`src/rtl/mdu_iter.sv`:
```
// rtl/mdu_iter.sv - iterative RV32M multiply/divide unit; define MDU_EARLY_OUT_EN to retire div-by-zero/overflow without iterating
module mdu_iter #(
    parameter int XLEN  = 32,
    parameter int CNT_W = 6
) (
    input  logic            clk,
    input  logic            rst,
    input  logic            start,
    input  logic            kill,
    input  logic [2:0]      funct3,
    input  logic [XLEN-1:0] op_a,
    input  logic [XLEN-1:0] op_b,
    input  logic [4:0]      rd_addr,
    output logic            busy,
    output logic            done,
    output logic            wb_en,
    output logic [4:0]      wb_addr,
    output logic [XLEN-1:0] wb_data
);

    localparam int W2 = 2 * XLEN;

    typedef enum logic [1:0] {
        S_IDLE,
        S_BUSY,
        S_DONE
    } state_t;

    state_t            state_q, state_d;
    logic [CNT_W-1:0]  cnt_q, cnt_d;
    logic [2:0]        f3_q, f3_d;
    logic [W2-1:0]     acc_q, acc_d;     // mul: {product_hi, multiplier}; div: {rem, quot}
    logic [XLEN-1:0]   dvs_q, dvs_d;     // multiplicand or divisor magnitude
    logic              neg_q, neg_d;     // sign to apply to the selected result
    logic              div0_q, div0_d;
    logic              ovf_q, ovf_d;
    logic [XLEN-1:0]   a_raw_q, a_raw_d; // untouched dividend for REM by zero
    logic [4:0]        rd_q, rd_d;
    logic [XLEN-1:0]   wb_data_q, wb_data_d;

    // launch-time preprocessing signals
    logic              signed_a, signed_b, sa, sb;
    logic [XLEN-1:0]   abs_a, abs_b;
    logic              neg_in, div0_in, ovf_in;

    // single iteration datapath signals
    logic              is_div;
    logic [XLEN-1:0]   mul_addend;
    logic [XLEN+1:0]   add_a, add_b, sum;
    logic              no_borrow;
    logic [W2-1:0]     acc_step;

    logic              launch;

    // Final sign fix-up and result select; special cases bypass sign correction.
    function automatic logic [XLEN-1:0] finish_res(
        input logic [2:0]      f3,
        input logic [W2-1:0]   acc,
        input logic            neg,
        input logic            div0,
        input logic            ovf,
        input logic [XLEN-1:0] a_raw
    );
        logic [W2-1:0]   prod;
        logic [XLEN-1:0] part;
        if (div0) begin
            finish_res = f3[1] ? a_raw : {XLEN{1'b1}};
        end else if (ovf) begin
            finish_res = f3[1] ? {XLEN{1'b0}} : {1'b1, {(XLEN-1){1'b0}}};
        end else if (!f3[2]) begin
            prod = neg ? -acc : acc;
            finish_res = (f3[1:0] == 2'd0) ? prod[XLEN-1:0] : prod[W2-1:XLEN];
        end else begin
            part = f3[1] ? acc[W2-1:XLEN] : acc[XLEN-1:0];
            finish_res = neg ? -part : part;
        end
    endfunction

    // Operand magnitudes, result sign and corner-case flags from the raw inputs
    always_comb begin
        signed_a = (funct3 == 3'd1) || (funct3 == 3'd2) || (funct3 == 3'd4) || (funct3 == 3'd6);
        signed_b = (funct3 == 3'd1) || (funct3 == 3'd4) || (funct3 == 3'd6);
        sa       = signed_a & op_a[XLEN-1];
        sb       = signed_b & op_b[XLEN-1];
        abs_a    = sa ? -op_a : op_a;
        abs_b    = sb ? -op_b : op_b;
        case (funct3)
            3'd1, 3'd4: neg_in = sa ^ sb;
            3'd2, 3'd6: neg_in = sa;
            default:    neg_in = 1'b0;
        endcase
        div0_in = funct3[2] && (op_b == {XLEN{1'b0}});
        ovf_in  = ((funct3 == 3'd4) || (funct3 == 3'd6))
                  && (op_a == {1'b1, {(XLEN-1){1'b0}}})
                  && (op_b == {XLEN{1'b1}});
    end

    // One shift-add or restoring-divide step through a shared adder
    always_comb begin
        is_div     = f3_q[2];
        mul_addend = acc_q[0] ? dvs_q : {XLEN{1'b0}};
        if (is_div) begin
            add_a = {1'b0, acc_q[W2-1:XLEN-1]};
            add_b = ~{2'b00, dvs_q};
        end else begin
            add_a = {2'b00, acc_q[W2-1:XLEN]};
            add_b = {2'b00, mul_addend};
        end
        sum       = add_a + add_b + {{(XLEN+1){1'b0}}, is_div};
        no_borrow = ~sum[XLEN+1];
        if (is_div) begin
            acc_step = {(no_borrow ? sum[XLEN-1:0] : acc_q[W2-2:XLEN-1]),
                        acc_q[XLEN-2:0], no_borrow};
        end else begin
            acc_step = {sum[XLEN:0], acc_q[XLEN-1:1]};
        end
    end

    // Next-state logic: launch, iterate, finish, abort
    always_comb begin
        state_d   = state_q;
        cnt_d     = cnt_q;
        f3_d      = f3_q;
        acc_d     = acc_q;
        dvs_d     = dvs_q;
        neg_d     = neg_q;
        div0_d    = div0_q;
        ovf_d     = ovf_q;
        a_raw_d   = a_raw_q;
        rd_d      = rd_q;
        wb_data_d = wb_data_q;
        launch    = start && !kill;

        case (state_q)
            S_IDLE, S_DONE: begin
                state_d = S_IDLE;
                if (launch) begin
                    state_d = S_BUSY;
                    cnt_d   = {CNT_W{1'b0}};
                    f3_d    = funct3;
                    acc_d   = {{XLEN{1'b0}}, (funct3[2] ? abs_a : abs_b)};
                    dvs_d   = funct3[2] ? abs_b : abs_a;
                    neg_d   = neg_in;
                    div0_d  = div0_in;
                    ovf_d   = ovf_in;
                    a_raw_d = op_a;
                    rd_d    = rd_addr;
`ifdef MDU_EARLY_OUT_EN
                    if (div0_in || ovf_in) begin
                        state_d   = S_DONE;
                        wb_data_d = finish_res(funct3, {W2{1'b0}}, 1'b0, div0_in, ovf_in, op_a);
                    end
`endif
                end
            end
            S_BUSY: begin
                if (kill) begin
                    state_d = S_IDLE;
                end else begin
                    acc_d = acc_step;
                    cnt_d = cnt_q + CNT_W'(1);
                    if (cnt_q == CNT_W'(XLEN - 1)) begin
                        state_d   = S_DONE;
                        wb_data_d = finish_res(f3_q, acc_step, neg_q, div0_q, ovf_q, a_raw_q);
                    end
                end
            end
            default: state_d = S_IDLE;
        endcase
    end

    // State and datapath registers with asynchronous clear
    always_ff @(posedge clk or posedge rst) begin
        if (rst) begin
            state_q   <= S_IDLE;
            cnt_q     <= {CNT_W{1'b0}};
            f3_q      <= 3'd0;
            acc_q     <= {W2{1'b0}};
            dvs_q     <= {XLEN{1'b0}};
            neg_q     <= 1'b0;
            div0_q    <= 1'b0;
            ovf_q     <= 1'b0;
            a_raw_q   <= {XLEN{1'b0}};
            rd_q      <= 5'd0;
            wb_data_q <= {XLEN{1'b0}};
        end else begin
            state_q   <= state_d;
            cnt_q     <= cnt_d;
            f3_q      <= f3_d;
            acc_q     <= acc_d;
            dvs_q     <= dvs_d;
            neg_q     <= neg_d;
            div0_q    <= div0_d;
            ovf_q     <= ovf_d;
            a_raw_q   <= a_raw_d;
            rd_q      <= rd_d;
            wb_data_q <= wb_data_d;
        end
    end

    assign busy    = (state_q == S_BUSY);
    assign done    = (state_q == S_DONE);
    assign wb_en   = done;
    assign wb_addr = rd_q;
    assign wb_data = wb_data_q;

endmodule

```
`config.mk`:
```
export PLATFORM = asap7
export DESIGN_NAME = mdu_iter
export DESIGN_NICKNAME = d
export VERILOG_FILES = /design/src/rtl/mdu_iter.sv
export SDC_FILE = /design/constraint.sdc
export NUM_CORES = 1
export LEC_CHECK = 0
export ABC_AREA = 1
export BUFFER_PORTS_ARGS = -buffer_cell BUFx2_ASAP7_75t_R
export CORE_UTILIZATION = 40
export CORNER = TC
export DETAILED_ROUTE_END_ITERATION = 10
export PLACE_DENSITY = 0.68
export RECOVER_POWER = 25
export SYNTH_ARGS = -nofsm -noshare
export SYNTH_HDL_FRONTEND = slang
export SYNTH_SLANG_ARGS = --single-unit
```
`constraint.sdc`:
```
# times in ps, capacitances in fF
create_clock -name clk -period 680 [get_ports clk]
set_input_delay 34 -clock clk [delete_from_list [all_inputs] [get_ports clk]]
set_output_delay 34 -clock clk [all_outputs]
set_load 10 [all_outputs]
```
`asap7_excerpts/config.mk`:
```
# Excerpt of asap7/config.mk
# A value set with ?= is a default, which the design's own settings replace.
export DONT_USE_CELLS          = *x1p*_ASAP7* *xp*_ASAP7*
export DONT_USE_CELLS          += SDF* ICG*
export MIN_ROUTING_LAYER       ?= M2
export MIN_CLK_ROUTING_LAYER   ?= M4
export MAX_ROUTING_LAYER       ?= M7
```
`asap7_excerpts/tech.lef`:
```
# Excerpt of asap7/lef/asap7_tech_1x_201209.lef
LAYER M2
  TYPE ROUTING ;
  DIRECTION HORIZONTAL ;
  WIDTH 0.018 ;
  PITCH 0.045 0.036 ;
END M2
LAYER M3
  TYPE ROUTING ;
  DIRECTION VERTICAL ;
  PITCH 0.036 ;
  WIDTH 0.018 ;
END M3
LAYER M4
  TYPE ROUTING ;
  DIRECTION HORIZONTAL ;
  PITCH 0.048 ;
  WIDTH 0.024 ;
END M4
LAYER M5
  TYPE ROUTING ;
  DIRECTION VERTICAL ;
  PITCH 0.048 ;
  WIDTH 0.024 ;
END M5
LAYER M6
  TYPE ROUTING ;
  DIRECTION HORIZONTAL ;
  PITCH 0.064 ;
  WIDTH 0.032 ;
END M6
LAYER M7
  TYPE ROUTING ;
  DIRECTION VERTICAL ;
  PITCH 0.064 ;
  WIDTH 0.032 ;
  TYPE ROUTING ;
  DIRECTION VERTICAL ;
END M7
# Excerpt of asap7/lef/asap7sc7p5t_28_R_1x_220121a.lef
SITE asap7sc7p5t
  CLASS CORE ;
  SIZE 0.054 BY 0.270 ;
END asap7sc7p5t
```
`asap7_excerpts/setRC.tcl`:
```
# Excerpt of asap7/setRC.tcl
# kohm/um and fF/um, for estimates until the routed wires are extracted.
set_layer_rc -layer M2 -resistance 4.62311E-02 -capacitance 1.84542E-01
set_layer_rc -layer M3 -resistance 3.63251E-02 -capacitance 1.53955E-01
set_layer_rc -layer M4 -resistance 2.03083E-02 -capacitance 1.89434E-01
set_layer_rc -layer M5 -resistance 1.93005E-02 -capacitance 1.71593E-01
set_layer_rc -layer M6 -resistance 1.18619E-02 -capacitance 1.76146E-01
set_layer_rc -layer M7 -resistance 1.25311E-02 -capacitance 1.47030E-01
set_wire_rc -signal -resistance 3.23151E-02 -capacitance 1.73323E-01
set_wire_rc -clock -resistance 5.13971E-02 -capacitance 1.44549E-01
```
`asap7_excerpts/cells.lib`:
```
/* An excerpt, not the whole library; the values are those that the flow read. Cells: for some kinds
   of gate, the type with the most total area after synthesis of the first run. Some cells of the
   worst setup path after synthesis of the first run are included. Some of that path's arcs have
   their delay table, with only the index points near the path's slews and loads. Of an arc's
   conditions, only those that set its delay on the path are kept. The other tables are samples, cut
   to their first index points. All files have the units and conditions of the first. Other cells,
   attributes and tables are omitted. */
/* asap7/lib/NLDM/asap7sc7p5t_AO_RVT_TT_nldm_211120.lib.gz */
library (asap7sc7p5t_AO_RVT_TT_nldm_211120) {
  delay_model : table_lookup;
  capacitive_load_unit (1,ff);
  leakage_power_unit : "1pW";
  time_unit : "1ps";
  voltage_unit : "1V";
  nom_temperature : 25;
  nom_voltage : 0.7;
  operating_conditions (PVT_0P7V_25C) {
    process : 1;
    temperature : 25;
    voltage : 0.7;
  }
  lu_table_template (delay_template_7x7_x1) {
    variable_1 : input_net_transition;
    variable_2 : total_output_net_capacitance;
  }
  cell (AOI21x1_ASAP7_75t_R) {
    area : 0.11664;
    leakage_power () {
      value : 126.959;
    }
    pin (Y) {
      direction : output;
      function : "(!A1 * !B) + (!A2 * !B)";
      timing () {
        related_pin : "A2";
        timing_sense : negative_unate;
        timing_type : combinational;
        cell_rise (delay_template_7x7_x1) {
          index_1 ("10, 20, 40");
          index_2 ("0.36, 0.72, 1.44, 2.88, 5.76, 11.52");
          values ( \
            "10.205, 11.6247, 14.4887, 20.0967, 31.2791, 53.5571", \
            "12.4691, 14.1163, 17.1697, 22.8172, 33.9947, 56.2696", \
            "15.6743, 17.6764, 21.3561, 27.8388, 39.3208, 61.6117" \
          );
        }
      }
    }
    pin (A1) {
      direction : input;
      capacitance : 1.11252;
    }
    pin (A2) {
      direction : input;
      capacitance : 0.963289;
    }
    pin (B) {
      direction : input;
      capacitance : 1.13437;
    }
  }
}
/* asap7/lib/NLDM/asap7sc7p5t_INVBUF_RVT_TT_nldm_220122.lib.gz */
library (asap7sc7p5t_INVBUF_RVT_TT_nldm_211120) {
  lu_table_template (delay_template_7x7_x1) {
    variable_1 : input_net_transition;
    variable_2 : total_output_net_capacitance;
  }
  cell (BUFx3_ASAP7_75t_R) {
    area : 0.08748;
    pin (Y) {
      direction : output;
      function : "A";
      timing () {
        related_pin : "A";
        timing_sense : positive_unate;
        timing_type : combinational;
        cell_fall (delay_template_7x7_x1) {
          index_1 ("10, 20, 40");
          index_2 ("5.76, 11.52, 23.04");
          values ( \
            "24.3236, 30.9962, 43.6936", \
            "27.9728, 34.4761, 47.1618", \
            "34.4179, 41.1153, 53.6814" \
          );
        }
      }
    }
    pin (A) {
      direction : input;
      capacitance : 0.62959;
    }
  }
  cell (INVx1_ASAP7_75t_R) {
    area : 0.04374;
    pin (Y) {
      direction : output;
      function : "!A";
      timing () {
        related_pin : "A";
        timing_sense : negative_unate;
        timing_type : combinational;
        cell_fall (delay_template_7x7_x1) {
          index_1 ("20, 40, 80, 160");
          index_2 ("0.72, 1.44, 2.88");
          values ( \
            "10.1061, 13.3743, 18.4017", \
            "13.269, 17.8226, 24.5832", \
            "17.3575, 23.7179, 33.1966", \
            "22.5185, 31.2389, 44.3655" \
          );
        }
      }
    }
    pin (A) {
      direction : input;
      capacitance : 0.619928;
    }
  }
}
/* asap7/lib/NLDM/asap7sc7p5t_OA_RVT_TT_nldm_211120.lib.gz */
library (asap7sc7p5t_OA_RVT_TT_nldm_211120) {
  lu_table_template (delay_template_7x7_x1) {
    variable_1 : input_net_transition;
    variable_2 : total_output_net_capacitance;
  }
  cell (OAI21x1_ASAP7_75t_R) {
    area : 0.11664;
    leakage_power () {
      value : 140.085;
    }
    pin (Y) {
      direction : output;
      function : "(!A1 * !A2) + (!B)";
      timing () {
        related_pin : "B";
        timing_sense : negative_unate;
        timing_type : combinational;
        when : "(!A1 * A2)";
        cell_fall (delay_template_7x7_x1) {
          index_1 ("20, 40");
          index_2 ("1.44, 2.88");
          values ( \
            "15.0063, 19.373", \
            "19.4435, 25.0625" \
          );
        }
      }
    }
    pin (A1) {
      direction : input;
      capacitance : 1.1124;
    }
    pin (A2) {
      direction : input;
      capacitance : 0.952497;
    }
    pin (B) {
      direction : input;
      capacitance : 1.25069;
    }
  }
}
/* asap7/lib/NLDM/asap7sc7p5t_SEQ_RVT_TT_nldm_220123.lib */
library (asap7sc7p5t_SEQ_RVT_TT_nldm_220123) {
  power_lut_template (passive_power_template_7x1) {
    variable_1 : input_transition_time;
  }
  cell (DFFASRHQNx1_ASAP7_75t_R) {
    area : 0.37908;
    leakage_power () {
      value : 288.555;
    }
    pin (QN) {
      direction : output;
      function : "IQN";
    }
    pin (CLK) {
      direction : input;
      capacitance : 0.462899;
      internal_power () {
        when : "(!D * !RESETN * !SETN * !QN)";
        rise_power (passive_power_template_7x1) {
          index_1 ("5, 10, 20");
          values ( \
            "0.267014, 0.264108, 0.259228" \
          );
        }
      }
    }
    pin (D) {
      direction : input;
      capacitance : 0.561679;
    }
    pin (RESETN) {
      direction : input;
      capacitance : 0.73979;
    }
    pin (SETN) {
      direction : input;
      capacitance : 1.07945;
    }
    ff (IQN,IQNN) {
      clear : "!SETN";
      clocked_on : "CLK";
      next_state : "!D";
      preset : "!RESETN";
    }
  }
}
/* asap7/lib/NLDM/asap7sc7p5t_SIMPLE_RVT_TT_nldm_211120.lib.gz */
library (asap7sc7p5t_SIMPLE_RVT_TT_nldm_211120) {
  lu_table_template (delay_template_7x7_x1) {
    variable_1 : input_net_transition;
    variable_2 : total_output_net_capacitance;
  }
  cell (FAx1_ASAP7_75t_R) {
    area : 0.20412;
    pin (CON) {
      direction : output;
      function : "(!A * !B) + (!A * !CI) + (!B * !CI)";
      timing () {
        related_pin : "A";
        timing_sense : negative_unate;
        timing_type : combinational;
        when : "(B * !CI)";
        cell_rise (delay_template_7x7_x1) {
          index_1 ("20, 40, 80");
          index_2 ("1.44, 2.88");
          values ( \
            "29.6903, 41.0582", \
            "35.0914, 46.5197", \
            "43.8283, 56.6794" \
          );
        }
      }
    }
    pin (SN) {
      direction : output;
      function : "(A * B * !CI) + (A * !B * CI) + (!A * B * CI) + (!A * !B * !CI)";
    }
    pin (A) {
      direction : input;
      capacitance : 1.82696;
    }
    pin (B) {
      direction : input;
      capacitance : 1.99671;
    }
    pin (CI) {
      direction : input;
      capacitance : 1.49446;
    }
  }
  cell (NAND2x1_ASAP7_75t_R) {
    area : 0.08748;
    leakage_power () {
      value : 91.2355;
    }
    pin (Y) {
      direction : output;
      function : "(!A) + (!B)";
      timing () {
        related_pin : "B";
        timing_sense : negative_unate;
        timing_type : combinational;
        cell_rise (delay_template_7x7_x1) {
          index_1 ("10, 20, 40");
          index_2 ("0.72, 1.44, 2.88");
          values ( \
            "10.162, 13.1686, 19.0423", \
            "13.3084, 16.7799, 22.6515", \
            "17.7759, 22.5123, 29.8862" \
          );
        }
      }
    }
    pin (A) {
      direction : input;
      capacitance : 0.990183;
    }
    pin (B) {
      direction : input;
      capacitance : 0.990331;
    }
  }
  cell (NOR2x1_ASAP7_75t_R) {
    area : 0.08748;
    leakage_power () {
      value : 82.0628;
    }
    pin (Y) {
      direction : output;
      function : "(!A * !B)";
      timing () {
        related_pin : "B";
        timing_sense : negative_unate;
        timing_type : combinational;
        cell_fall (delay_template_7x7_x1) {
          index_1 ("10, 20, 40, 80, 160");
          index_2 ("1.44, 2.88, 5.76");
          values ( \
            "11.5417, 16.4448, 25.7787", \
            "14.8341, 19.867, 29.299", \
            "19.5744, 26.2043, 36.3938", \
            "25.9605, 35.1044, 48.7026", \
            "34.8514, 47.2917, 66.0905" \
          );
        }
      }
    }
    pin (A) {
      direction : input;
      capacitance : 1.00136;
    }
    pin (B) {
      direction : input;
      capacitance : 1.01718;
    }
  }
}
```
======== Yosys cells after proc, flatten, opt, wreduce, memory -nomap -nowiden ========
Cells that the tools add are included.
storage, ports and cells
  flip-flop bits (word level) ............. 179
  output and inout port bits .............. 40
  logic and storage cells ................. 86
  input bits .............................. 76
operators by class
  reduce and logical (&&, ||, !) cells .... 21
  add/subtract/negate cells ............... 7
  eq/ne operators ......................... 12
  bitwise operators ....................... 6
  muxes and demuxes ....................... 29
operator list
  kind                                                                    count
  32-bit two-way mux                                                      14
  64-bit two-way mux                                                      4
  64-bit one-hot mux with 2 select lines                                  1
  32-bit negator                                                          3
  32-bit equality test (second input constant)                            2
  64-bit negator                                                          1
  34-bit by 1-bit adder with 34-bit output                                1
  34-bit adder                                                            1
  34-bit two-way mux                                                      1
  32-bit inverter with 34-bit output                                      1
  33-bit two-way mux                                                      1
  32-bit logical NOT                                                      1
  6-bit two-way mux                                                       2
  6-bit one-hot mux with 2 select lines                                   1
  6-bit by 1-bit adder with 6-bit output (second input constant)          1
  3-bit equality test (second input constant)                             2
  6-bit by 5-bit equality test with 1-bit output (second input constant)  1
  1-bit logical OR                                                        6
  3-bit AND reduction                                                     2
  2-bit OR reduction                                                      3
  1-bit logical AND                                                       4
  2-bit logical NOT                                                       2
  2-bit two-way mux                                                       2
  2-bit != test (second input constant)                                   2
  other kinds (14)                                                        16

======== Depth between registers and ports, before layout ========
Gate-level depths: netlist of the first run.
  depth in word-level cells ............... 12
  depth in mapped cells ................... 31
  depth with buffers taken out ............ 29

======== Least setup slack after synthesis of the first run ========
Ideal clock, no wire load.
  kind .................................... register to register
  from .................................... reg f3_q[2]
  to ...................................... reg wb_data_q[31] (netlist: wb_data[31])
  required time ........................... 653.4 ps
  clock period less this slack ............ 679.4 ps
  path buffers ............................ 3
  slack ................................... 0.6 ps
  arrival ................................. 652.8 ps
  library setup time ...................... 26.6 ps
  cell stages (with the launch flop) ...... 29
  cell sequence ........................... DFFASRHQNx1 > BUFx6f > BUFx3 > BUFx3 > NAND2x1 > OAI21x1 > MAJx2 > FAx1 > INVx1 > NAND2x1 > OAI21x1 > AOI21x1 > OAI21x1 > XOR2x2 > INVx1 > OAI21x1 > NAND2x1 > OAI21x1 > AOI21x1 > NOR2x1 > NAND2x1 > NOR2x1 > NAND3x1 > OAI21x1 > NAND2x1 > NAND2x1 > AOI21x1 > OAI21x1 > AOI21x1
on the way
  word-level cells in the longest chain between the ends .. 11
  elaborated cells between the ends (all ways) .. 16
  those cells by class .................... add/sub: 4; mux: 11; bitwise: 1
ends and longest elaborated chain
  element                                                          RTL line  RTL
  from (decl)                                                      31        logic [2:0] f3_q, f3_d;
  from (signal assigned)                                           177       f3_q <= 3'd0;
  from (signal assigned)                                           189       f3_q <= f3_d;
  33-bit two-way mux / 34-bit two-way mux (equally long branches)  102       if (is_div) begin
  34-bit adder                                                     109       sum = add_a + add_b + {{(XLEN+1){1'b0}}, is_div};
  34-bit by 1-bit adder with 34-bit output                         109
  32-bit two-way mux / 1-bit inverter (equally long branches)      112, 110
  64-bit two-way mux                                               111       if (is_div) begin
  64-bit negator / 32-bit two-way mux (equally long branches)      71, 74
  64-bit two-way mux / 32-bit negator (equally long branches)      71, 75
  32-bit two-way mux, on equally long branches                     72, 75
  32-bit two-way mux *                                             70        end else if (!f3[2]) begin
  32-bit two-way mux *                                             68        end else if (ovf) begin
  32-bit two-way mux *                                             66        if (div0) begin
  to (signal assigned)                                             185       wb_data_q <= {XLEN{1'b0}};
  to (signal assigned)                                             197       wb_data_q <= wb_data_d;
  to (decl)                                                        39        logic [XLEN-1:0] wb_data_q, wb_data_d;
Every way passes the cells marked *; elsewhere a longest branch is shown, timed or not.
A chain may end at the register's enable or synchronous reset.

======== Final worst setup path of the first run ========
Ends and elaborated chain as after synthesis.

======== Use of the excerpt's cells after synthesis of the first run ========
cells by type
  library cell                   count  area (um^2)
  DFFASRHQNx1                    179    67.855
  NOR2x1                         391    34.205
  NAND2x1                        304    26.594
  OAI21x1                        212    24.728
  AOI21x1                        203    23.678
  INVx1                          371    16.228
  BUFx3                          11     0.962
  FAx1                           1      0.204
  types not in the excerpt (39)  1162   126.336
  total                          2834   320.789

======== Slew, load and delay along the worst setup path after synthesis of the first run ========
Ideal clock, no wire load.
launch
  kind .................................... register to register
  clock arrival at the launching flip-flop .. 0.0 ps
arcs
  library cell    arc      edges       input slew (ps)  load capacitance (fF)  arc delay (ps)  output arrival (ps)
  DFFASRHQNx1     CLK->QN  rise->fall  0.0              1.20                   54.5            54.5
  BUFx6f          A->Y     fall->fall  25.6             9.86                   27.9            82.4
  BUFx3           A->Y     fall->fall  16.2             6.86                   27.8            110.2
  BUFx3           A->Y     fall->fall  19.9             8.00                   30.5            140.7
  NAND2x1         A->Y     fall->rise  22.4             1.25                   18.7            159.4
  OAI21x1         B->Y     rise->fall  20.5             1.92                   16.6            176.0
  MAJx2           C->Y     fall->fall  24.0             4.51                   39.5            215.5
  FAx1            A->CON   fall->rise  22.5             2.56                   39.2            254.7
  INVx1           A->Y     rise->fall  65.6             2.10                   25.5            280.2
  NAND2x1         A->Y     fall->rise  28.7             0.95                   19.3            299.5
  OAI21x1         A2->Y    rise->fall  19.8             2.42                   16.4            315.9
  AOI21x1         A2->Y    fall->rise  24.6             1.79                   19.6            335.5
  [5 not listed]  n/a      n/a         n/a              n/a                    n/a             n/a
  OAI21x1         A2->Y    rise->fall  16.9             0.96                   11.3            441.7
  AOI21x1         A2->Y    fall->rise  16.4             3.70                   25.0            466.7
  NOR2x1          B->Y     rise->fall  40.2             1.54                   20.1            486.8
  NAND2x1         B->Y     fall->rise  22.7             1.02                   15.4            502.2
  NOR2x1          B->Y     rise->fall  18.1             3.33                   20.7            522.9
  NAND3x1         A->Y     fall->rise  28.7             4.43                   33.4            556.3
  OAI21x1         A2->Y    rise->fall  51.8             4.35                   28.6            584.9
  NAND2x1         B->Y     fall->rise  39.7             0.99                   19.5            604.4
  NAND2x1         B->Y     rise->fall  20.9             0.96                   11.3            615.7
  AOI21x1         A2->Y    fall->rise  12.9             0.95                   13.3            629.0
  OAI21x1         A2->Y    rise->fall  20.7             0.96                   12.0            641.0
  AOI21x1         A2->Y    fall->rise  13.3             0.56                   11.8            652.8
end of the path
  arrival ................................. 652.8 ps
  required time ........................... 653.4 ps
  slack ................................... 0.6 ps

==> run_results.csv, run 1 <==
group,metric,value,unit
run_status,status,"complete, but fails checks",
run_status,violations,"capacitance limit, slew limit, setup timing",
detailed_routing,wl_per_cell,2.49,µm
layout,final_util,51.1,%
placed_design,place_area,378,µm²
floorplan,initial_core_util,40.5,%
sta,finalCriticalPeriod,713,ps
setup_path,crit_path_start_kind,"register",
clock_network,cts.path.max_buffers,2,
sta,timing.hold.ws,4.60,ps
placed_design,dp_slack,-47.5,ps
detailed_routing,drtIter0Drc,562,
global_route,overflow,0,
power,powerDensity,9410,mW/mm²
sta,finClkSkew,9.29,ps
clock_network,cts_inserted_buffers,17,
synth,synth_cell_types,47,
synth,syn_area_per_cell,0.113,µm²
clock_network,clk_pin_slew,16,ps
placed_design,hpwl,7.90,mm
floorplan,die_w,30.3,µm
synth,yosysWarnings,1,
clock_network,cts_root_buf,"BUFx8",
detailed_routing,vias,28300,
global_route,grt_max_degree,129,
setup_path,r2r_slack,-33,ps
layout,drive_gt1_share,35.9,%
clock_network,cts.sinks,179,
sta,setup_ws,-32.7,ps
power,pwr-share-seq,11.5,%
setup_path,worstPathArrival,774,ps
worst_hold_path,hold_class,"primary input to register",
setup_path,critPathMaxFanout,14,
floorplan,coreArea,793,µm²
power,ir_worst_vdd,3.80,mV
clock_network,clock_latency,86,ps
synth,synth_area,321,µm²
setup_path,worstPathRequired,742,ps
synth,synth-seq-cells,179,
sta,fmax,1.40,GHz
global_route,grt_pass1_wl,14.4,mm
power,leakagePower,331,nW
global_route,grtUsageTotal,12.7,%
layout,final_net_count,3746,
sta,drv_slew,177,
detailed_routing,drc,0,
synth,synth-async-reset-ratio,100,%
synth,synthesis.instances,2834,
sta,period_share,105,%
layout,diodes,0,
power,pwr-share-comb,79.3,%
power,total_power,3.81,mW
detailed_routing,ant_nets,0,
sta,setup-tns-final,-579,ps
power,p_sw_share,49.1,%
layout,syn_to_final_growth,26.2,%
floorplan,die_y,30.3,µm
sta,rsz0062_at_grt,"yes",
power,internal_power,1.94,mW
sta,setup_viol,27,
sta,tightest_slew,662,ps
setup_path,worstSetupEndpointType,"register",
layout,fin_cells,3943,
placed_design,dp.cells,3727,
clock_network,htreeDepth,4,
detailed_routing,routed_wl,9.80,mm
power,p_switching,1.87,mW
flow_run,maxCapViolCount,1,
detailed_routing,first_pass_iters,4,
layout,final_cell_area,405,µm²
sta,final_hold_viol_count,0,
placed_design,port_buffers,115,
synth,yosys_most_used_dff,"DFFASRHQNx1",
sta,slew_headroom,-107,%
global_route,grt_pass1_vias,25200,
detailed_routing,routed_via_density,7.17,
power,clock_power_share,9.2,%
synth,yosysSeqAreaShare,21.2,%
floorplan,row_count,104,
placed_design,gp_congestion,0.638,
setup_path,crit_type,"register to register",
floorplan,io_pins,116,
clock_network,cts_tree,"done",
floorplan,dieArea,919,µm²
==> worst max-delay path: stages (launching register included) <==
cell and delay, ps:
DFFASRHQNx1 65, BUFx6f 31, NAND2x2 28, BUFx6f 28, OAI21x1 19, XOR2x2 42, INVx2 12, NOR2x2 13
BUFx3 19, AOI21x1 14, OAI21x1 20, AOI21x1 25, BUFx6f 33, BUFx3 32, NAND3x2 22, AND2x2 28
AOI21x1 13, OAI21x1 33, NOR3x1 42, NAND3x1 39, OAI21x1 26, NAND2x1 28, NAND2x1 13, AOI21x1 15
OAI21x1 16, AOI21x1 13
==> power by group through the flow <==
stage	clock, mW	sequential [mW]	combinational, mW
2_1_floorplan	0	0.428	2.01
3_3_place_gp	0	0.441	2.83
3_5_place_dp	0	0.440	2.85
4_1_cts	0.352	0.435	2.96
5_1_grt	0.362	0.441	3.13
6_report	0.352	0.438	3.02
==> layout make-up <==
class / count / area, µm²
clock buffers: 18 / 5.38
flip-flops and latches: 179 / 67.9
tie cells: 179 / 7.83
clock inverters: 14 / 3.22
well taps: 261 / 7.61
inverters: 376 / 16.8
multi-input cells: 2134 / 227
repair buffers: 782 / 69.2
fillers: 4190 / 388
==> logic make-up after synthesis <==
logic type | after synthesis | share of synthesized area, %
adder cells (fa/ha/maj) | 3 | 0.145
AO/OA/AOI/OAI | 936 | 31.9
flip-flops | 179 | 21.2
buffers and inverters | 520 | 8.74
XOR/XNOR | 149 | 7.46
AND/OR/NAND/NOR | 1046 | 30.6
other | 1 | 0.0136
==> per-layer routing <==
| layer | vias to the layer above | GRT usage, % | wire [µm] |
|---|---|---|---|
| M7 | - | 0 | 0 |
| M1 | 10800 | - | - |
| M5 | 4 | 2.45 | 244 |
| M4 | 161 | 4.07 | 1370 |
| M2 | 15400 | 28.9 | 3280 |
| M6 | 0 | 0 | 6 |
| M3 | 1931 | 26.3 | 4910 |
==> sequential cells by signal, summed over array words and instances (netlist names), 2 cells and up <==
signal / cells
a_raw_q: 32
acc_q: 64
cnt_q: 6
dvs_q: 32
f3_q: 3
state_q: 2
wb_addr: 5
wb_data: 32
==> placed cells by master (no fill, tap or decap), types with 5 or more instances in the layout <==
cell type / Yosys / routed
AND5x1: 11 / 10
BUFx3: 11 / 492
OR2x2: 11 / 11
XNOR2x2: 30 / 30
AOI22x1: 21 / 21
NOR2x1: 391 / 373
BUFx2: 120 / 229
AND3x1: 84 / 83
XOR2x2: 117 / 117
BUFx6f: 10 / 52
NAND2x1: 304 / 295
AND2x4: 1 / 5
AO221x1: 26 / 26
AOI21x1: 203 / 203
OA21x2: 145 / 145
INVx1: 371 / 360
BUFx16f: 0 / 16
OA22x2: 8 / 8
AO32x1: 13 / 13
AO21x1: 262 / 256
AO21x2: 0 / 6
OAI21x1: 212 / 212
AND4x1: 17 / 16
NAND3x1: 49 / 48
NAND2x2: 5 / 14
AND2x2: 121 / 117
BUFx12f: 0 / 5
INVx2: 4 / 13
AO22x1: 30 / 30
NOR3x1: 19 / 19
OR3x1: 21 / 21
DFFASRHQNx1: 179 / 179
NOR2x2: 6 / 24
TIEHIx1: 1 / 179
==> final timing paths <==
kind	from	to	cells past startpoint
worst max-delay path	f3_q[2]	wb_data[31]	25
worst min-delay path	op_b[2]	dvs_q[2]	3
worst max register to register	f3_q[2]	wb_data[31]	25
worst min register to register	wb_data[1]	wb_data[1]	1
max in group asynchronous	rst	acc_q[48]	6
min in group asynchronous	rst	wb_addr[1]	5
==> repair_timing <==
action / in CTS / in global routing
setup endpoints to repair: 30 / 32
hold buffers: 109 / 3
gates cloned: 3 / 0
setup buffers: 50 / 19
pin swaps: 75 / 68
resized for setup: 60 / 25
endpoints found under the hold margin: 101 / 3
==> synth_stat cells (19+ instances only) <==
cell | n | share of area, %
NOR2x1 | 391 | 11
OA21x2 | 145 | 4.6
AND2x2 | 121 | 3.3
NAND2x1 | 304 | 8.3
XOR2x2 | 117 | 5.8
OAI21x1 | 212 | 7.7
DFFASRHQNx1 | 179 | 21
NAND3x1 | 49 | 2.4
BUFx2 | 120 | 2.7
AO221x1 | 26 | 1.2
AOI22x1 | 21 | 0.95
XNOR2x2 | 30 | 1.5
AND3x1 | 84 | 2.3
AOI21x1 | 203 | 7.4
INVx1 | 371 | 5.1
NOR3x1 | 19 | 0.95
OR3x1 | 21 | 0.57
AO22x1 | 30 | 1.2
AO21x1 | 262 | 7.1
Power figures use the tool's default switching activity.
==> run 2, diff against run 1 <==
- PLACE_DENSITY: 0.68 -> 0.72
==> run 2 against run 1 <==
  * The run still ends with capacitance limit, slew limit, setup timing unresolved
  * Clock power hardly changed
  * Final cell count is 1.3% lower
  * Wire length is 3.4% lower
  * Worst setup slack better by 2.5 ps
  * Clock-buffer cell count stayed put
  * Sequential share of layout area is 0.29 points higher
  * Largest power group unchanged
==> run_results.csv, run 2 (synthesized netlist as in run 1, its figures left out) <==
group,metric,value,unit
power,internal_power,1.91,mW
sta,period_share,104,%
placed_design,dp.cells,3729,
setup_path,worstSetupEndpointType,"register",
sta,slew_headroom,-131,%
power,pwr-share-comb,78.7,%
sta,rsz0062_at_grt,"yes",
power,total_power,3.75,mW
setup_path,r2r_start,"f3_q[2]",
floorplan,dieArea,919,µm²
sta,drv_slew,182,
placed_design,dp_slack,-29.1,ps
layout,top_register,"acc_q",
setup_path,r2r_cells,27,
floorplan,row_count,104,
setup_path,crit_path_top_delay_cell,"DFFASRHQNx1",
setup_path,crit_path_end,"wb_data[22]",
detailed_routing,wl_per_cell,2.43,µm
layout,drive_gt1_share,34.2,%
power,p_sw_share,49.1,%
global_route,grt_pass1_vias,24300,
sta,setup_ws,-30.2,ps
power,ir_worst_vdd,3.99,mV
layout,syn_to_final_growth,24.1,%
clock_network,cts_tree,"done",
sta,final_hold_viol_count,0,
layout,diodes,0,
setup_path,crit_path_start_kind,"register",
placed_design,port_buffers,115,
clock_network,cts_inserted_buffers,17,
power,clock_power_share,9.4,%
clock_network,cts_root_buf,"BUFx8",
detailed_routing,first_pass_iters,5,
global_route,grt_pass1_wl,13.9,mm
power,powerDensity,9410,mW/mm²
detailed_routing,routed_wl,9.47,mm
global_route,overflow,0,
clock_network,cts.sinks,179,
layout,multiInputGateArea,226,µm²
setup_path,crit_top_cell,"NAND2x1",
layout,final_cell_mix,"BUFx3 (453), NOR2x1 (386), INVx1 (366)",
floorplan,die_y,30.3,µm
layout,largest_register_ffs,64,
global_route,grt-busiest-layer,"M2",
setup_path,crit_type,"register to register",
clock_network,clock_latency,86,ps
clock_network,htreeDepth,4,
placed_design,gp_congestion,0.643,
global_route,grtUsageTotal,12.2,%
layout,final_net_count,3694,
setup_path,critPathLaunch,"f3_q[2]",
floorplan,die_w,30.3,µm
detailed_routing,routed_via_density,7.26,
power,p_switching,1.84,mW
setup_path,r2r_slack,-30,ps
global_route,m3_usage,25.7,%
clock_network,clk_pin_slew,16,ps
sta,finClkSkew,8.25,ps
sta,setup_viol,31,
detailed_routing,vias,28200,
setup_path,r2r_end,"wb_data[22]",
run_status,status,"complete, but fails checks",
sta,finalCriticalPeriod,710,ps
layout,final_common_cell,"BUFx3",
setup_path,worstPathArrival,774,ps
setup_path,critPathMaxFanout,19,
sta,setup-tns-final,-619,ps
detailed_routing,drtIter0Drc,738,
clock_network,cts.path.max_buffers,2,
run_status,violations,"capacitance limit, slew limit, setup timing",
floorplan,io_pins,116,
layout,fin_cells,3891,
sta,tightest_slew,739,ps
placed_design,hpwl,7.73,mm
flow_run,maxCapViolCount,2,
setup_path,worstPathRequired,743,ps
sta,fmax,1.41,GHz
detailed_routing,drc,0,
power,pwr-share-seq,11.8,%
detailed_routing,wl_m3,4.80,mm
layout,fillers,4144,
power,leakagePower,320,nW
detailed_routing,route.m4.wl,1.34,mm
detailed_routing,ant_nets,0,
global_route,grt_util_m4,3.85,%
floorplan,initial_core_util,40.5,%
layout,seqCellArea,67.9,µm²
setup_path,slowest_delay,67,ps
global_route,grt_use_m2,27.7,%
floorplan,coreArea,793,µm²
detailed_routing,wl_m2,3.14,mm
global_route,grt_max_degree,102,
worst_hold_path,hold_class,"primary input to register",
==> run 2: cell count changes in the layout (fill, tap and decap cells not counted), sizes merged <==
| cell | previous run | this run |
|---|---|---|
| BUF | 800 | 748 |
==> run 2: worst min-delay path by stage <==
stage,from,to,cells past startpoint
finish,op_b[17],dvs_q[17],3
global route,op_b[17],dvs_q[17],3
CTS,op_b[17],dvs_q[17],3
detailed placement,wb_data[2],wb_data[2],1
global placement,wb_data[2],wb_data[2],1
floorplan,op_a[0],a_raw_q[0],1
==> run 2: layout make-up <==
class / instances / share of cell area [%]
sequential: 179 / 17.0
clock buffer: 18 / 1.38
tap: 261 / 1.91
timing repair buffer: 730 / 16.0
multi-input combinational: 2134 / 56.7
tie: 179 / 1.97
inverter: 376 / 4.18
clock inverter: 14 / 0.795
==> run 2: metal layers <==
layer  share of wire (%)  up-vias
M6                 0.053        0
M2                    33    15300
M1                     -    10700
M7                     0        -
M3                    51     2043
M5                   1.9        4
M4                    14      156
==> run 2: stage by stage <==
step                      hold slack [ps]  utilization (%)  instance area [µm²]
after floorplan                      41.9                -                  329
after global placement               56.4             47.7                  378
after detailed placement             56.9             47.7                  378
after CTS                           0.200             50.0                  397
after global routing                 2.03             50.2                  398
final                                5.46             50.2                  398
==> run 2: power groups by stage <==
stage | combinational (mW) | clock, mW | sequential (mW)
after floorplan | 2.01 | 0 | 0.428
after global placement | 2.84 | 0 | 0.446
after detailed placement | 2.86 | 0 | 0.445
after CTS | 2.90 | 0.354 | 0.440
after global routing | 3.05 | 0.364 | 0.447
final | 2.95 | 0.354 | 0.444
==> run 2: repair_timing <==
action | CTS | global route
endpoints found under the setup margin | 29 | 32
resized for setup | 15 | 7
cloned | 0 | 1
setup buffers | 8 | 13
pin swaps | 9 | 6
hold buffers | 107 | 1
hold endpoints to repair | 106 | 7
==> run 2: critical path: cells and delay by family, from the launching register on <==
kind | cells | cell delay (ps)
and+or+nand+nor | 14 | 301
buffers and inverters | 6 | 147
AOI/OAI and AO/OA | 6 | 120
DFF | 1 | 67
xor gates and xnor gates | 1 | 33
==> run 3, diff against run 2 <==
- ABC_AREA: 1 -> unset
- CORE_UTILIZATION: 40 -> 55
- GPL_ROUTABILITY_DRIVEN: unset -> 0
- PLACE_DENSITY: 0.72 -> 0.9
==> run 3 against run 2 <==
  * Synthesized area is 2.2% lower
  * Largest cell class unchanged
  * Fmax is 4.4% lower
  * The run still ends with capacitance limit, slew limit, setup timing unresolved
  * Register-to-register slack got worse by 33 ps
  * Clock-buffer cell count down 1
  * Critical path type unchanged
  * Highest routed layer is now M7
  * Sequential power rose by 6.8%
  * Core utilization increased by 17 points
  * Largest power group unchanged
==> run_results.csv, run 3 <==
group,metric,value,unit
synth,yosysTopAreaCell,"DFFASRHQNx1",
detailed_routing,first_pass_iters,5,
synth,synth_cell_types,50,
power,leakagePower,314,nW
run_status,violations,"capacitance limit, slew limit, setup timing",
setup_path,worstPathArrival,823,ps
detailed_routing,vias,31700,
synth,yosys-top-cells-area,"DFFASRHQNx1 (22%), AO21x1 (6.6%), XNOR2x2 (6.1%)",
global_route,grt_max_degree,109,
sta,fmax,1.35,GHz
sta,setup_ws,-63.1,ps
setup_path,crit_buf_inv,5,
clock_network,clk_pin_slew,15,ps
sta,slew_headroom,-122,%
sta,period_share,109,%
placed_design,port_buffers,115,
detailed_routing,wl_m3,5.53,mm
placed_design,place_area,359,µm²
setup_path,crit_path_start_kind,"register",
synth,synth_area,314,µm²
sta,rsz0062_at_grt,"yes",
floorplan,initial_core_util,55.5,%
sta,setup_viol,29,
detailed_routing,routed_wl,11.3,mm
power,ir_worst_vdd,3.89,mV
floorplan,die_w,25.9,µm
floorplan,die_y,25.9,µm
setup_path,critPathTopFamily,"compound AO/OA/AOI/OAI gates",
setup_path,crit_type,"register to register",
setup_path,crit_path_top_delay_cell,"DFFASRHQNx1",
layout,top_register,"acc_q",
global_route,overflow,0,
sta,drv_slew,182,
sta,tightest_slew,711,ps
synth,syn_area_per_cell,0.123,µm²
synth,synth-seq-cells,179,
setup_path,slowest_delay,64,ps
layout,fillers,1978,
synth,synth.most_common_cell,"AO21x1",
setup_path,crit_top_cell,"BUFx3",
global_route,grt_pass1_wl,15.8,mm
worst_hold_path,hold_class,"primary input to register",
sta,finalCriticalPeriod,743,ps
synth,synthesis.instances,2543,
synth,synth_top_cell_area_share,21.6,%
detailed_routing,ant_nets,0,
detailed_routing,route.m4.wl,2.29,mm
layout,syn_to_final_growth,21.4,%
detailed_routing,wl_m2,2.58,mm
layout,final_util,67.3,%
clock_network,cts_tree,"done",
floorplan,row_count,88,
layout,drive_gt1_share,47.0,%
setup_path,path_cells,"BUFx6f > INVx6 > OR3x1 > NAND2x1 > FAx1 > BUFx3 > NAND2x1 > AO211x2 > AO211x2 > AND5x2 > BUFx3 > OAI21x1 > OA221x2 > AO21x1 > OA211x2 > AOI22x1 > BUFx3 > AND4x1 > AO31x2 > OA211x2 > XNOR2x2 > OR2x2 > AO32x1 > OA22x2",
power,powerDensity,9440,mW/mm²
setup_path,worstPathRequired,760,ps
clock_network,htreeDepth,4,
setup_path,worstSetupEndpointType,"register",
floorplan,coreArea,566,µm²
synth,yosysWarnings,1,
synth,yosysSeqAreaShare,21.6,%
global_route,grtUsageTotal,18.9,%
layout,final_common_cell,"BUFx3",
sta,setup-tns-final,-1295,ps
flow_run,maxCapViolCount,2,
floorplan,dieArea,670,µm²
clock_network,clock_latency,92,ps
detailed_routing,drc,0,
clock_network,cts_inserted_buffers,17,
clock_network,cts.sinks,179,
synth,yosys-top-cells-count,"AO21x1 (236), NAND2x1 (210), BUFx2 (195), DFFASRHQNx1 (179), OA21x2 (155)",
detailed_routing,wl_per_cell,3.34,µm
sta,finClkSkew,16.4,ps
clock_network,cts_root_buf,"BUFx8",
synth,yosys_most_used_dff,"DFFASRHQNx1",
floorplan,io_pins,116,
setup_path,critPathMaxFanout,6,
clock_network,cts.path.max_buffers,2,
synth,synth-async-reset-ratio,100,%
layout,final_net_count,3271,
detailed_routing,drtIter0Drc,1238,
placed_design,hpwl,7.64,mm
sta,final_hold_viol_count,0,
layout,final_cell_mix,"BUFx3 (417), AO21x1 (234), NAND2x1 (207)",
global_route,grt_pass1_vias,27500,
layout,final_cell_area,381,µm²
run_status,status,"complete, but fails checks",
detailed_routing,routed_via_density,9.37,
layout,largest_register_ffs,64,
layout,diodes,0,
## run 3: cell types whose count changed after synthesis, moves of 50 or more
cell	delta
AOI21x1	-149
BUFx2	+75
INVx1	-220
NAND2x1	-94
NOR2x1	-321
OA211x2	+101
OAI21x1	-134
OR2x2	+75
OR3x1	+99
OR4x1	+50
XNOR2x2	+90
## run 3: metal layers
layer / track usage [%] / vias to the layer above / part of all wire (%)
M7: 0.0250 / - / 0.053
M4: 8.80 / 814 / 20
M3: 39.9 / 4526 / 49
M1: - / 10300 / -
M5: 7.25 / 50 / 7.4
M2: 36.1 / 16000 / 23
M6: 0.363 / 4 / 0.42
## run 3: repair_timing
item / CTS / global route
hold buffers: 86 / 4
setup buffers: 17 / 20
endpoints found under the hold margin: 126 / 4
endpoints found under the setup margin: 29 / 28
resized for setup: 34 / 28
pin swaps: 30 / 53
cloned: 0 / 2
## run 3: logic make-up after synthesis
kind of cell             synth area share (%)
adder cells (fa/ha/maj)                 0.316
flip-flops                               21.6
XOR/XNOR                                 9.77
AND/OR/NAND/NOR                          27.2
buffers and inverters                    7.26
AO/OA/AOI/OAI                            33.8
other                                  0.0139
## run 3: cell type report
type | instances | area, µm² | area share, %
Multi-Input combinational cell | 1997 | 226 | 59.3
Tie cell | 179 | 7.83 | 2.06
Sequential cell | 179 | 67.9 | 17.8
Clock inverter | 14 | 3.48 | 0.915
Timing Repair Buffer | 668 | 58.5 | 15.4
Tap cell | 176 | 5.13 | 1.35
Inverter | 152 | 6.75 | 1.77
Clock buffer | 17 | 5.31 | 1.39
## run 3: stage by stage
step	hold slack (ps)	std cells	power, mW	setup WS (ps)
global route	1.87	3382	3.64	-70.7
detailed placement	57.8	3224	3.01	-35.8
floorplan	44.7	2721	2.36	-22.4
finish	4.58	3382	3.60	-63.1
global placement	56.8	3224	2.97	-26.2
CTS	0.468	3358	3.42	-31.3
## run 3: path summary, 6_finish.rpt
check	from	endpoint	slack [ps]	depth (start not counted)
setup / recovery	f3_q[2]	wb_data[26]	-63	24
hold reg to reg	cnt_q[3]	cnt_q[3]	58	1
min in group asynchronous	rst	a_raw_q[7]	155	5
setup reg to reg	f3_q[2]	wb_data[26]	-63	24
hold / removal	op_b[2]	acc_q[2]	5	3
max in group asynchronous	rst	dvs_q[22]	85	6
## run 3: worst register-to-register path, stage delays in order (launching register included)
cell	delay (ps)
DFFASRHQNx1	64
BUFx6f	26
INVx6	12
OR3x1	38
NAND2x1	19
FAx1	32
BUFx3	33
NAND2x1	15
AO211x2	30
AO211x2	34
AND5x2	44
BUFx3	25
OAI21x1	10
OA221x2	29
AO21x1	23
OA211x2	39
AOI22x1	25
BUFx3	24
AND4x1	33
AO31x2	27
OA211x2	34
XNOR2x2	39
OR2x2	24
AO32x1	31
OA22x2	27
## run 3: where the power goes
part	internal, mW	switching, mW
combinational	1.39	1.38
clock	0.182	0.165
sequential	0.362	0.112
